==> config.mk <==
export PLATFORM = asap7
export DESIGN_NAME = memory
export DESIGN_NICKNAME = d
export VERILOG_FILES = /design/src/rtl/memory_pkg.sv /design/src/rtl/memory_memalign.sv /design/src/rtl/memory.sv
export SDC_FILE = /design/constraint.sdc
export NUM_CORES = 1
export LEC_CHECK = 0
export ABC_AREA = 1
export BUFFER_PORTS_ARGS = -buffer_cell BUFx4_ASAP7_75t_R
export CORE_UTILIZATION = 30
export CORNER = BC
export CTS_CLUSTER_SIZE = 24
export DETAILED_ROUTE_END_ITERATION = 10
export GPL_TIMING_DRIVEN = 0
export PLACE_DENSITY = 0.53
export SLEW_MARGIN = 20
export SYNTH_ARGS = -nofsm -noshare
export SYNTH_HDL_FRONTEND = slang
export SYNTH_HIERARCHICAL = 1
export SYNTH_MINIMUM_KEEP_SIZE = 0
export SYNTH_SLANG_ARGS = --single-unit
==> constraint.sdc <==
# times in ps, capacitances in fF
create_clock -name clk -period 350 [get_ports clk]
set_input_delay 52.5 -clock clk [delete_from_list [all_inputs] [get_ports clk]]
set_output_delay 52.5 -clock clk [all_outputs]
set_load 2 [all_outputs]
==> src/rtl/memory_pkg.sv <==
// rtl/memory_pkg.sv - shared bus, pipeline and control types for the memory stage
package memory_pkg;

    typedef enum logic [1:0] {
        MSIZE1 = 2'd0,
        MSIZE2 = 2'd1,
        MSIZE4 = 2'd2,
        MSIZE8 = 2'd3
    } msize_t;

    typedef struct packed {
        logic   regwrite;
        logic   memread;
        logic   memwrite;
        logic   memsext;
        msize_t msize;
    } ctl_t;

    typedef struct packed {
        logic        valid;
        logic [63:0] addr;
        msize_t      size;
        logic [7:0]  strobe;
        logic [63:0] data;
    } dbus_req_t;

    typedef struct packed {
        logic        addr_ok;
        logic        data_ok;
        logic [63:0] data;
    } dbus_resp_t;

    typedef struct packed {
        logic        valid;
        logic [63:0] pc;
        logic [31:0] raw_instr;
        logic [4:0]  dst;
        logic [4:0]  ra1;
        logic [4:0]  ra2;
        ctl_t        ctl;
        logic [63:0] aluout;
        logic [63:0] rd2;
    } execute_data_t;

    typedef struct packed {
        logic        valid;
        logic [63:0] pc;
        logic [31:0] raw_instr;
        logic [4:0]  dst;
        logic [4:0]  ra1;
        logic [4:0]  ra2;
        ctl_t        ctl;
        logic [63:0] aluout;
        logic [63:0] readdata;
    } memory_data_t;

    typedef enum logic {
        S_IDLE = 1'b0,
        S_WAIT = 1'b1
    } state_t;

    function automatic logic is_misaligned(input logic [2:0] off, input msize_t size);
        case (size)
            MSIZE1:  return 1'b0;
            MSIZE2:  return off[0];
            MSIZE4:  return |off[1:0];
            default: return |off;
        endcase
    endfunction

    function automatic memory_data_t to_mem(input execute_data_t e, input logic [63:0] rdata,
                                            input logic vld);
        memory_data_t m;
        m.valid     = vld;
        m.pc        = e.pc;
        m.raw_instr = e.raw_instr;
        m.dst       = e.dst;
        m.ra1       = e.ra1;
        m.ra2       = e.ra2;
        m.ctl       = e.ctl;
        m.aluout    = e.aluout;
        m.readdata  = rdata;
        return m;
    endfunction

endpackage

==> src/rtl/memory_memalign.sv <==
// rtl/memory_memalign.sv - byte-lane strobe/data placement and load extraction
module memalign
    import memory_pkg::*;
(
    input  logic [2:0]  offset_i,
    input  msize_t      size_i,
    input  logic        sext_i,
    input  logic [63:0] wdata_i,
    input  logic [63:0] rdata_i,
    output logic [7:0]  strobe_o,
    output logic [63:0] wdata_o,
    output logic [63:0] rdata_o
);

    logic [7:0]  lane_mask;
    logic [63:0] shifted;

    always_comb begin
        lane_mask = 8'h00;
        rdata_o   = 64'd0;
        shifted   = rdata_i >> {offset_i, 3'b000};
        case (size_i)
            MSIZE1: begin
                lane_mask = 8'h01;
                rdata_o   = {{56{sext_i & shifted[7]}}, shifted[7:0]};
            end
            MSIZE2: begin
                lane_mask = 8'h03;
                rdata_o   = {{48{sext_i & shifted[15]}}, shifted[15:0]};
            end
            MSIZE4: begin
                lane_mask = 8'h0F;
                rdata_o   = {{32{sext_i & shifted[31]}}, shifted[31:0]};
            end
            default: begin
                lane_mask = 8'hFF;
                rdata_o   = shifted;
            end
        endcase
        strobe_o = lane_mask << offset_i;
        wdata_o  = wdata_i << {offset_i, 3'b000};
    end

endmodule

==> src/rtl/memory.sv <==
// rtl/memory.sv - memory pipeline stage: issues data-bus requests and registers the M/W result
module memory
    import memory_pkg::*;
(
    input  logic          clk,
    input  logic          reset,
    input  execute_data_t dataE,
    input  logic          flushM,
    output logic          stallM,
    output dbus_req_t     dreq,
    input  dbus_resp_t    dresp,
    output memory_data_t  dataM,
    output logic          misalignM
);

    state_t        state_q, state_d;
    execute_data_t req_q, req_d;
    logic          flushed_q, flushed_d;
    memory_data_t  dataM_q, dataM_d;
    logic          misalign_q, misalign_d;

    logic [7:0]  strobe;
    logic [63:0] wdata;
    logic [63:0] load_data;
    logic        is_mem_e;
    logic        mis_e;
    logic        unused_ok;

    assign unused_ok = dresp.addr_ok ^ req_q.valid;

    memalign u_align (
        .offset_i (req_q.aluout[2:0]),
        .size_i   (req_q.ctl.msize),
        .sext_i   (req_q.ctl.memsext),
        .wdata_i  (req_q.rd2),
        .rdata_i  (dresp.data),
        .strobe_o (strobe),
        .wdata_o  (wdata),
        .rdata_o  (load_data)
    );

    assign is_mem_e = dataE.ctl.memread | dataE.ctl.memwrite;
    assign mis_e    = is_misaligned(dataE.aluout[2:0], dataE.ctl.msize);

    always_comb begin
        state_d       = state_q;
        req_d         = req_q;
        flushed_d     = flushed_q;
        dataM_d       = dataM_q;
        dataM_d.valid = 1'b0;
        misalign_d    = 1'b0;
        case (state_q)
            S_IDLE: begin
                if (dataE.valid && !flushM) begin
                    if (is_mem_e && !mis_e) begin
                        req_d     = dataE;
                        flushed_d = 1'b0;
                        state_d   = S_WAIT;
                    end else begin
                        dataM_d    = to_mem(dataE, 64'd0, 1'b1);
                        misalign_d = is_mem_e;
                    end
                end
            end
            default: begin
                // A flush seen at any point of the wait still lets the bus finish but kills the result.
                if (flushM) flushed_d = 1'b1;
                if (dresp.data_ok) begin
                    dataM_d = to_mem(req_q, req_q.ctl.memread ? load_data : 64'd0,
                                     !(flushed_q || flushM));
                    state_d = S_IDLE;
                end
            end
        endcase
    end

    always_comb begin
        stallM      = (state_q == S_WAIT);
        dreq.valid  = (state_q == S_WAIT);
        dreq.addr   = req_q.aluout;
        dreq.size   = req_q.ctl.msize;
        dreq.strobe = strobe;
        dreq.data   = wdata;
    end

    assign dataM     = dataM_q;
    assign misalignM = misalign_q;

    always_ff @(posedge clk or negedge reset) begin
        if (!reset) begin
            state_q    <= S_IDLE;
            req_q      <= '0;
            flushed_q  <= 1'b0;
            dataM_q    <= '0;
            misalign_q <= 1'b0;
        end else begin
            state_q    <= state_d;
            req_q      <= req_d;
            flushed_q  <= flushed_d;
            dataM_q    <= dataM_d;
            misalign_q <= misalign_d;
        end
    end

endmodule

==> asap7_excerpts/config.mk <==
# Excerpt of asap7/config.mk
# A value set with ?= is a default, which the design's own settings replace.
export DONT_USE_CELLS          = *x1p*_ASAP7* *xp*_ASAP7*
export DONT_USE_CELLS          += SDF* ICG*
export MIN_ROUTING_LAYER       ?= M2
export MIN_CLK_ROUTING_LAYER   ?= M4
export MAX_ROUTING_LAYER       ?= M7
==> asap7_excerpts/tech.lef <==
# Excerpt of asap7/lef/asap7_tech_1x_201209.lef
LAYER M2
  TYPE ROUTING ;
  DIRECTION HORIZONTAL ;
  WIDTH 0.018 ;
  PITCH 0.045 0.036 ;
END M2
LAYER M3
  TYPE ROUTING ;
  DIRECTION VERTICAL ;
  PITCH 0.036 ;
  WIDTH 0.018 ;
END M3
LAYER M4
  TYPE ROUTING ;
  DIRECTION HORIZONTAL ;
  PITCH 0.048 ;
  WIDTH 0.024 ;
END M4
LAYER M5
  TYPE ROUTING ;
  DIRECTION VERTICAL ;
  PITCH 0.048 ;
  WIDTH 0.024 ;
END M5
LAYER M6
  TYPE ROUTING ;
  DIRECTION HORIZONTAL ;
  PITCH 0.064 ;
  WIDTH 0.032 ;
END M6
LAYER M7
  TYPE ROUTING ;
  DIRECTION VERTICAL ;
  PITCH 0.064 ;
  WIDTH 0.032 ;
  TYPE ROUTING ;
  DIRECTION VERTICAL ;
END M7
# Excerpt of asap7/lef/asap7sc7p5t_28_R_1x_220121a.lef
SITE asap7sc7p5t
  CLASS CORE ;
  SIZE 0.054 BY 0.270 ;
END asap7sc7p5t
==> asap7_excerpts/setRC.tcl <==
# Excerpt of asap7/setRC.tcl
# Resistance in kohm and capacitance in fF, per um of wire. Final timing uses extracted values instead.
set_layer_rc -layer M2 -resistance 4.62311E-02 -capacitance 1.84542E-01
set_layer_rc -layer M3 -resistance 3.63251E-02 -capacitance 1.53955E-01
set_layer_rc -layer M4 -resistance 2.03083E-02 -capacitance 1.89434E-01
set_layer_rc -layer M5 -resistance 1.93005E-02 -capacitance 1.71593E-01
set_layer_rc -layer M6 -resistance 1.18619E-02 -capacitance 1.76146E-01
set_layer_rc -layer M7 -resistance 1.25311E-02 -capacitance 1.47030E-01
set_wire_rc -signal -resistance 3.23151E-02 -capacitance 1.73323E-01
set_wire_rc -clock -resistance 5.13971E-02 -capacitance 1.44549E-01
==> asap7_excerpts/cells.lib <==
/* Parts of the Liberty data used for synthesis and timing (excerpt, values as in the source). It
   holds, for a selection of cell families, the type with the most total area after synthesis. It
   also covers part of the worst setup path after layout. Some of that path's arcs have their delay
   table, in full. All files have the units and conditions of the first. Everything else is left
   out. */
/* asap7/lib/NLDM/asap7sc7p5t_INVBUF_RVT_FF_nldm_220122.lib.gz */
library (asap7sc7p5t_INVBUF_RVT_FF_nldm_211120) {
  delay_model : table_lookup;
  capacitive_load_unit (1,ff);
  leakage_power_unit : "1pW";
  time_unit : "1ps";
  voltage_unit : "1V";
  nom_temperature : 0;
  nom_voltage : 0.77;
  operating_conditions (PVT_0P77V_0C) {
    process : 1;
    temperature : 0;
    voltage : 0.77;
  }
  lu_table_template (delay_template_7x7_x1) {
    variable_1 : input_net_transition;
    variable_2 : total_output_net_capacitance;
  }
  cell (BUFx4f_ASAP7_75t_R) {
    area : 0.11664;
    pin (Y) {
      direction : output;
      function : "A";
      timing () {
        related_pin : "A";
        timing_sense : positive_unate;
        timing_type : combinational;
        cell_fall (delay_template_7x7_x1) {
          index_1 ("5, 10, 20, 40, 80, 160, 320");
          index_2 ("2.88, 5.76, 11.52, 23.04, 46.08, 92.16, 184.32");
          values ( \
            "12.8191, 15.0062, 18.7808, 25.7411, 39.3084, 66.2967, 120.204", \
            "14.5053, 16.6978, 20.4654, 27.4395, 41.0018, 67.9863, 121.897", \
            "17.5658, 19.7144, 23.497, 30.4303, 44.0261, 70.997, 124.906", \
            "22.1217, 24.4244, 28.3201, 35.3996, 48.9658, 75.9369, 129.852", \
            "28.497, 30.9928, 35.071, 42.2038, 55.8164, 82.6524, 136.587", \
            "37.385, 40.1285, 44.4614, 51.7337, 65.3104, 92.2917, 146.166", \
            "50.1911, 53.2921, 58.1079, 65.806, 79.5884, 106.472, 160.174" \
          );
        }
      }
    }
    pin (A) {
      direction : input;
      capacitance : 1.08995;
      rise_capacitance : 1.08995;
      fall_capacitance : 1.08939;
    }
  }
}
/* asap7/lib/NLDM/asap7sc7p5t_OA_RVT_FF_nldm_211120.lib.gz */
library (asap7sc7p5t_OA_RVT_FF_nldm_211120) {
  cell (OAI21x1_ASAP7_75t_R) {
    area : 0.11664;
    leakage_power () {
      value : 91.5746;
    }
    pin (Y) {
      direction : output;
      function : "(!A1 * !A2) + (!B)";
    }
    pin (A1) {
      direction : input;
      capacitance : 1.23921;
      rise_capacitance : 1.23921;
      fall_capacitance : 1.22492;
    }
    pin (A2) {
      direction : input;
      capacitance : 1.07892;
      rise_capacitance : 1.07761;
      fall_capacitance : 1.07892;
    }
    pin (B) {
      direction : input;
      capacitance : 1.37889;
      rise_capacitance : 1.37827;
      fall_capacitance : 1.37889;
    }
  }
}
/* asap7/lib/NLDM/asap7sc7p5t_SIMPLE_RVT_FF_nldm_211120.lib.gz */
library (asap7sc7p5t_SIMPLE_RVT_FF_nldm_250407) {
  cell (NAND3x1_ASAP7_75t_R) {
    area : 0.16038;
    cell_leakage_power : 109.163;
    leakage_power () {
      value : 109.163;
    }
    pin (Y) {
      direction : output;
      function : "(!A) + (!B) + (!C)";
    }
    pin (A) {
      direction : input;
      capacitance : 1.42068;
      rise_capacitance : 1.41627;
      fall_capacitance : 1.42068;
    }
    pin (B) {
      direction : input;
      capacitance : 1.38196;
      rise_capacitance : 1.38196;
      fall_capacitance : 1.33708;
    }
    pin (C) {
      direction : input;
      capacitance : 1.33341;
      rise_capacitance : 1.33341;
      fall_capacitance : 1.28371;
    }
  }
}
/* asap7/lib/NLDM/asap7sc7p5t_SEQ_RVT_FF_nldm_220123.lib */
library (asap7sc7p5t_SEQ_RVT_FF_nldm_220123) {
  lu_table_template (delay_template_7x7) {
    variable_1 : input_net_transition;
    variable_2 : total_output_net_capacitance;
  }
  cell (DFFASRHQNx1_ASAP7_75t_R) {
    area : 0.37908;
    leakage_power () {
      value : 190.671;
    }
    pin (QN) {
      direction : output;
      function : "IQN";
      timing () {
        related_pin : "CLK";
        timing_sense : non_unate;
        timing_type : rising_edge;
        cell_fall (delay_template_7x7) {
          index_1 ("5, 10, 20, 40, 80, 160, 320");
          index_2 ("0.72, 1.44, 2.88, 5.76, 11.52, 23.04, 46.08");
          values ( \
            "36.5224, 40.4407, 46.7566, 56.3899, 71.9257, 99.6584, 153.253", \
            "38.0546, 41.9779, 48.2945, 57.9249, 73.4601, 101.169, 154.744", \
            "40.8568, 44.7739, 51.0991, 60.73, 76.2625, 103.966, 157.508", \
            "45.0069, 48.9207, 55.2367, 64.8754, 80.4174, 108.155, 161.747", \
            "50.5199, 54.4289, 60.7485, 70.3828, 85.9414, 113.695, 167.257", \
            "57.7569, 61.6462, 67.9493, 77.5765, 93.1119, 120.851, 174.49", \
            "66.8251, 70.6945, 76.9778, 86.5942, 102.135, 129.85, 183.41" \
          );
        }
      }
    }
    pin (CLK) {
      direction : input;
      capacitance : 0.503152;
      rise_capacitance : 0.503152;
      fall_capacitance : 0.502958;
    }
    pin (D) {
      direction : input;
      capacitance : 0.623429;
      rise_capacitance : 0.623429;
      fall_capacitance : 0.620511;
    }
    pin (RESETN) {
      direction : input;
      capacitance : 0.802909;
      rise_capacitance : 0.802909;
      fall_capacitance : 0.800303;
    }
    pin (SETN) {
      direction : input;
      capacitance : 1.16446;
      rise_capacitance : 1.16211;
      fall_capacitance : 1.16446;
    }
    ff (IQN,IQNN) {
      clear : "!SETN";
      clocked_on : "CLK";
      next_state : "!D";
      preset : "!RESETN";
    }
  }
}
# Word level (Yosys, flattened, before mapping)
# Index checks and enable logic that the tools add are counted.
[word_totals]
out_inout_bits = 387
latchBits = 0
mem_bits_ro = 0
mem_count = 0
inputBits = 315
word_cells = 77
ff_bits = 494
ramBits = 0
[op_classes]
reduce_logical = 15
n_mul = 0
n_mux = 19
n_lt_le_gt_ge = 0
n_div = 0
eq_ne = 7
bitwise_logic = 5
n_shift = 3
addsub = 0
[op_table]
columns = ["op", "n"]
rows = [
  ["$mux 246", 4],
  ["$pmux 64 s3", 1],
  ["$mux 64", 1],
  ["$shl 64x6->64", 1],
  ["$shr 64x6->64", 1],
  ["$pmux 8 s3", 1],
  ["$mux 1", 11],
  ["$reduce_and 3->1", 3],
  ["$shl 8x3->8", 1],
  ["$ne 2x2->1 const B", 3],
  ["$eq 2x1->1 const B", 2],
  ["$eq 2x2->1 const B", 2],
  ["$logic_not 2->1", 2],
  ["$reduce_bool 2->1", 2],
  ["$and 1x1->1", 3],
  ["$logic_not 1->1", 3],
  ["$pmux 1 s3", 1],
  ["$reduce_or 3->1", 1],
  ["$logic_and 1x1->1", 2],
  ["$reduce_or 2->1", 1],
  ["$logic_or 1x1->1", 1],
  ["$not 1->1", 1],
  ["$or 1x1->1", 1],
]

# Longest topological paths before layout
[logic_depth]
depth_word = 7
ltp_mapped = 14
mapped_depth_nobuf = 10

# Modules after synthesis
# The synthesis kept the hierarchy.
[modules_own_cells]
columns = ["mod", "seq_area_each_um2", "cells_each", "n_inst", "area_per_inst_um2"]
rows = [
  ["memory", 187.266, 2485, 1, 388.922],
  ["memalign", 0.000, 795, 1, 81.881],
]

# Least setup slack after synthesis
# Ideal clock, no wire load.
[synth_path]
path_type = "flip-flop to output port"
start = "reg req_q, in the netlist dreq[74]"
end = "out dreq[61] (netlist name)"
stages_incl_launch_ff = 11
t_arrival_ps = 208.8
setup_slack_ps = 88.7
n_path_buf = 4
cell_sequence = "DFFASRHQNx1 INVx1 BUFx6f BUFx4f BUFx3 BUFx3 AO21x1 NOR2x1 AO21x1 NAND2x1 OAI21x1"
[synth_rtl]
columns = ["element", "line", "source"]
rows = [
  ["start: declaration", "memory.sv:17", "execute_data_t req_q, req_d;"],
  ["start signal: assignment", "memory.sv:98", "req_q <= req_d;"],
  ["end: declaration", "memory.sv:10", "output dbus_req_t dreq,"],
]

# Cells and area after synthesis, for the excerpt's cell types
[synth_cell_usage]
columns = ["lib_cell", "n", "area_um2"]
rows = [
  ["DFFASRHQNx1", 494, 187.266],
  ["NAND3x1", 438, 70.246],
  ["OAI21x1", 392, 45.723],
  ["BUFx4f", 8, 0.933],
  ["other types (30)", 1948, 166.635],
  ["all cells", 3280, 470.803],
]

# Slew, load and delay along the final worst setup path
# Loads are pin plus wire capacitance. Wire resistance can move a delay away from a plain table lookup.
[layout_path_start]
path_type = "flip-flop to output port"
launch_clk_at_ps = 82.4
[layout_arcs]
columns = ["lib_cell", "pins", "edge_in_out", "wire_delay_in_ps", "input_slew_ps", "fanout", "load_fF", "arc_delay_ps"]
rows = [
  ["DFFASRHQNx1", "CLK to QN", "rise to fall", 0.0, 15.0, 2, 2.89, 49.6],
  ["INVx3", "A to Y", "fall to rise", 0.2, 27.2, 4, 7.20, 15.1],
  ["BUFx12f", "A to Y", "rise to rise", 2.3, 23.4, 5, 8.65, 16.6],
  ["BUFx12f", "A to Y", "rise to rise", 2.0, 11.4, 8, 14.59, 15.7],
  ["BUFx12f", "A to Y", "rise to rise", 1.9, 14.0, 7, 8.10, 14.7],
  ["AO21x1", "A1 to Y", "rise to rise", 0.2, 8.9, 2, 2.19, 17.3],
  ["NOR2x1", "B to Y", "rise to fall", 0.2, 16.7, 1, 0.69, 8.1],
  ["AO21x1", "B to Y", "fall to fall", 0.0, 13.7, 2, 2.37, 21.3],
  ["NAND2x1", "B to Y", "fall to rise", 0.5, 15.8, 1, 2.18, 13.6],
  ["OAI21x1", "B to Y", "rise to fall", 0.4, 22.8, 1, 3.04, 15.9],
  ["BUFx4f", "A to Y", "fall to fall", 1.1, 21.4, 1, 2.16, 17.3],
]
[layout_capture]
t_arrival_ps = 296.7
required_time_ps = 297.5
setup_slack_ps = 0.8

==> impl_table.tex <==
\begin{tabular}{lr}
\hline
Metric & Value \\
\hline
\multicolumn{2}{l}{\textbf{Status}} \\
Run status & finished clean \\
\multicolumn{2}{l}{\textbf{Worst setup path}} \\
Crit. Startpoint & dreq[74] \\
CP Cell Sequence & INVx3, BUFx12f, BUFx12f, BUFx12f, AO21x1, NOR2x1, AO21x1, NAND2x1, OAI21x1, BUFx4f \\
Highest fanout seen on the critical path & 8 \\
Launching element type of the critical path & flip-flop \\
Cell with the largest stage delay on the worst path & DFFASRHQNx1\_ASAP7\_75t\_R \\
Number of cells on the worst reg-to-reg path & 15 \\
Most used cell, CP & BUFx12f\_ASAP7\_75t\_R \\
Worst Setup End Kind & primary output \\
Critical path class & reg2out \\
Endpoint of the most critical setup path & dreq[63] \\
Terminus of the critical flop-to-flop path & dataM[27] \\
Critical path data required time & 298 ps \\
Longest individual stage delay on the worst path & 50 ps \\
Minimum setup slack among reg-to-reg paths & 32 ps \\
R2r startpoint & dreq[74] \\
Crit path arrival time & 297 ps \\
\multicolumn{2}{l}{\textbf{Yosys}} \\
Post-synthesis instance area & 470.8 µm² \\
Async set or reset register ratio after synthesis & 100.0\% \\
Distinct cell type count after synthesis & 34 \\
Largest cells by area after synthesis & DFFASRHQNx1\_ASAP7\_75t\_R, NAND3x1\_ASAP7\_75t\_R, OAI21x1\_ASAP7\_75t\_R, NAND2x1\_ASAP7\_75t\_R, AOI21x1\_ASAP7\_75t\_R \\
Library cell with the largest summed area after synthesis & DFFASRHQNx1\_ASAP7\_75t\_R \\
Synth top area share & 39.78\% \\
Number of instances in the synthesized netlist & 3280 \\
Register bit count reported by yosys & 494 \\
Most used standard cell by instance count after synthesis & DFFASRHQNx1\_ASAP7\_75t\_R \\
Sequential share of the synthesized area & 39.78\% \\
Synth top cells by count & DFFASRHQNx1\_ASAP7\_75t\_R, NAND3x1\_ASAP7\_75t\_R, INVx1\_ASAP7\_75t\_R \\
Yosys warns & 33 \\
Average footprint of a synthesized cell & 0.1435 µm² \\
Top FF cell, synth & DFFASRHQNx1\_ASAP7\_75t\_R \\
\multicolumn{2}{l}{\textbf{Routing}} \\
DRT Wirelength & 16.16 mm \\
Iteration count of the initial detailed-routing pass & 6 \\
DRT M2 WL & 6.380 mm \\
M4 WL & 1.831 mm \\
DR iter-0 viols & 705 \\
Vias after detailed routing & 37.56k \\
Average vias per placed instance & 6.807 \\
Routed wire per std cell & 2.929 µm \\
M3 wire length & 7.394 mm \\
Residual DRC & 0 \\
Post-route antenna net violation count & 0 \\
\multicolumn{2}{l}{\textbf{Run}} \\
Number of maximum-capacitance constraint violations & 0 \\
\multicolumn{2}{l}{\textbf{STA}} \\
Total negative setup slack & 0 ps \\
Transition time at the pin with the least slew margin & 309.5 ps \\
Endpoints failing setup & 0 \\
Endpoints failing hold & 0 \\
Relative slew slack & 3.272\% \\
Period utilisation layout & 99.77\% \\
Post-route minimum period & 349.2 ps \\
Worst Setup Slack, final & 0.8109 ps \\
Maximum frequency from static timing analysis & 2864 MHz \\
RSZ-0062 raised after global routing & true \\
Fin Clk Skew & 10.65 ps \\
Pins over their slew limit & 0 \\
\multicolumn{2}{l}{\textbf{GRT}} \\
Largest net degree at the start of global routing & 102 \\
Overall global routing resource usage & 10.90\% \\
Number of global-route vias before repair & 34.04k \\
GR Overflow Total & 0 \\
First-pass GRT wire length & 22.96 mm \\
\multicolumn{2}{l}{\textbf{Die}} \\
Vertical die dimension & 41.61 µm \\
Initial Util & 30.17\% \\
Number of rows created at floorplan & 146 \\
Die boundary width & 41.61 µm \\
I/O Pins & 702 \\
Die area & 1732 µm² \\
Standard cell core area & 1560 µm² \\
\multicolumn{2}{l}{\textbf{Placement}} \\
Number of instances in the placed design & 4842 \\
Final weighted congestion of routability-driven global placement & 0.6142 \\
Pre-CTS setup slack & 16.63 ps \\
Post-DP Area & 576.2 µm² \\
Half-perimeter wire length of the detailed placement result & 12.74 mm \\
Port buffer count & 698 \\
\multicolumn{2}{l}{\textbf{Clock tree}} \\
Clock sinks & 494 \\
Worst-Skew Late Latency & 84 ps \\
Total clock buffers created by CTS & 31 \\
Buffer depth of the longest clock path & 3 \\
Level count of the clock H-tree & 1 \\
Clock Pin Slew Worst Setup and Hold Paths & 15 ps \\
CTS tree & built \\
Buffer type at the clock tree root & BUFx8\_ASAP7\_75t\_R \\
\multicolumn{2}{l}{\textbf{Pwr}} \\
Post-route total power & 9958 µW \\
Lkg Pwr & 0.3466 µW \\
Maximum vdd ir drop & 5.431 mV \\
Power density cells & 15490 nW/µm² \\
\multicolumn{2}{l}{\textbf{Cells and area}} \\
Antenna cells & 0 \\
Count of nets after finishing & 5442 \\
Layout Cells excl Fill & 5518 \\
Fraction of final layout cells with drive strength greater than 1 & 37.31\% \\
Syn-to-layout area delta & 36.52\% \\
Design area & 642.7 µm² \\
\multicolumn{2}{l}{\textbf{Worst hold path}} \\
Min-Delay Path Class & in2reg \\
\hline
\end{tabular}
==> cell type report <==
type,count,area [µm²]
plain buffers,320,30.68
fillers,8108,917.6
clock inverters,14,2.391
repair buffers,1322,120.4
clock buffers,44,11.66
well taps,366,10.67
inverters,423,18.88
tie cells,494,21.61
repair inverters,1,0.08748
flip-flops and latches,494,187.3
multi-input cells,2040,239.1
==> state kept, by name (all words and copies together) (netlist names) <==
signal and cells:
dataM 246, misalignM 1, req_q 179, stallM 1, dreq 66, flushed_q 1
==> metal layers <==
layer | global-route usage [%] | part of all wire (%) | vias to the layer above
M1 | - | - | 13640
M2 | 25.62 | 39 | 21410
M3 | 20.93 | 46 | 2137
M4 | 4.798 | 11 | 373
M5 | 2.224 | 3.4 | 0
M6 | 0 | 0 | 0
M7 | 0 | 0 | -
==> layout by cell type (no fill, tap or decap), types with 123 or more instances in the layout <==
cell type,n
BUFx2_ASAP7_75t_R,746
TIEHIx1_ASAP7_75t_R,494
NAND2x1_ASAP7_75t_R,361
BUFx3_ASAP7_75t_R,126
INVx1_ASAP7_75t_R,412
NAND3x1_ASAP7_75t_R,438
BUFx4_ASAP7_75t_R,681
AO21x1_ASAP7_75t_R,123
DFFASRHQNx1_ASAP7_75t_R,494
OAI21x1_ASAP7_75t_R,392
NOR2x1_ASAP7_75t_R,236
AOI21x1_ASAP7_75t_R,230
==> logic make-up (layout without fill, tap and decap cells) <==
logic type	Yosys count	in the layout	share of synthesized area, %
and+or+nand+nor	1226	1227	31.12
AOI/OAI and AO/OA	813	813	19.37
buffers and inverters	746	2124	9.727
DFF	494	494	39.78
other	1	494	0.009291
==> stage by stage <==
stage / hold WS (ps) / utilization (%)
3_5_place_dp: 38.21 / 36.93
5_1_grt: 0.4413 / 41.19
3_3_place_gp: 37.80 / 36.81
4_1_cts: 0.02279 / 40.85
6_report: 5.800 / 41.19
2_1_floorplan: 35.60 / -
==> how the worst min path moves through the flow <==
stage / end / cells past startpoint / startpoint / slack, ps
finish: req_q[170] / 4 / dataE[170] / 6
global route: dataM[142] / 5 / dataE[142] / 0.4
CTS: dreq[92] / 5 / dataE[82] / 0.02
detailed placement: req_q[3] / 1 / req_q[3] / 38
global placement: req_q[4] / 1 / req_q[4] / 38
floorplan: dataM[0] / 0 / reset / 36
==> report_power, final <==
group | internal (µW) | total [µW] | switching, µW | leakage (µW)
logic | 2380 | 5100 | 2720 | 0.277
registers | 2580 | 3000 | 412 | 0.0563
clock network | 987 | 1860 | 875 | 0.0128
total | 5950 | 9960 | 4010 | 0.347
==> repair_timing <==
action,CTS,global route
gates cloned,1,2
hold endpoints to repair,506,3
setup buffers,17,20
gates resized for setup,128,62
endpoints found under the setup margin,72,69
hold buffers,577,1
pin swaps,4,12
==> worst max-delay path, delay by kind of cell, from the launching register on <==
kind / cells / cell delay, ps
buf+inv: 5 / 79
simple gates: 2 / 22
flops: 1 / 50
compound gates: 3 / 54
Note: power is estimated with default switching activity, not from simulation.
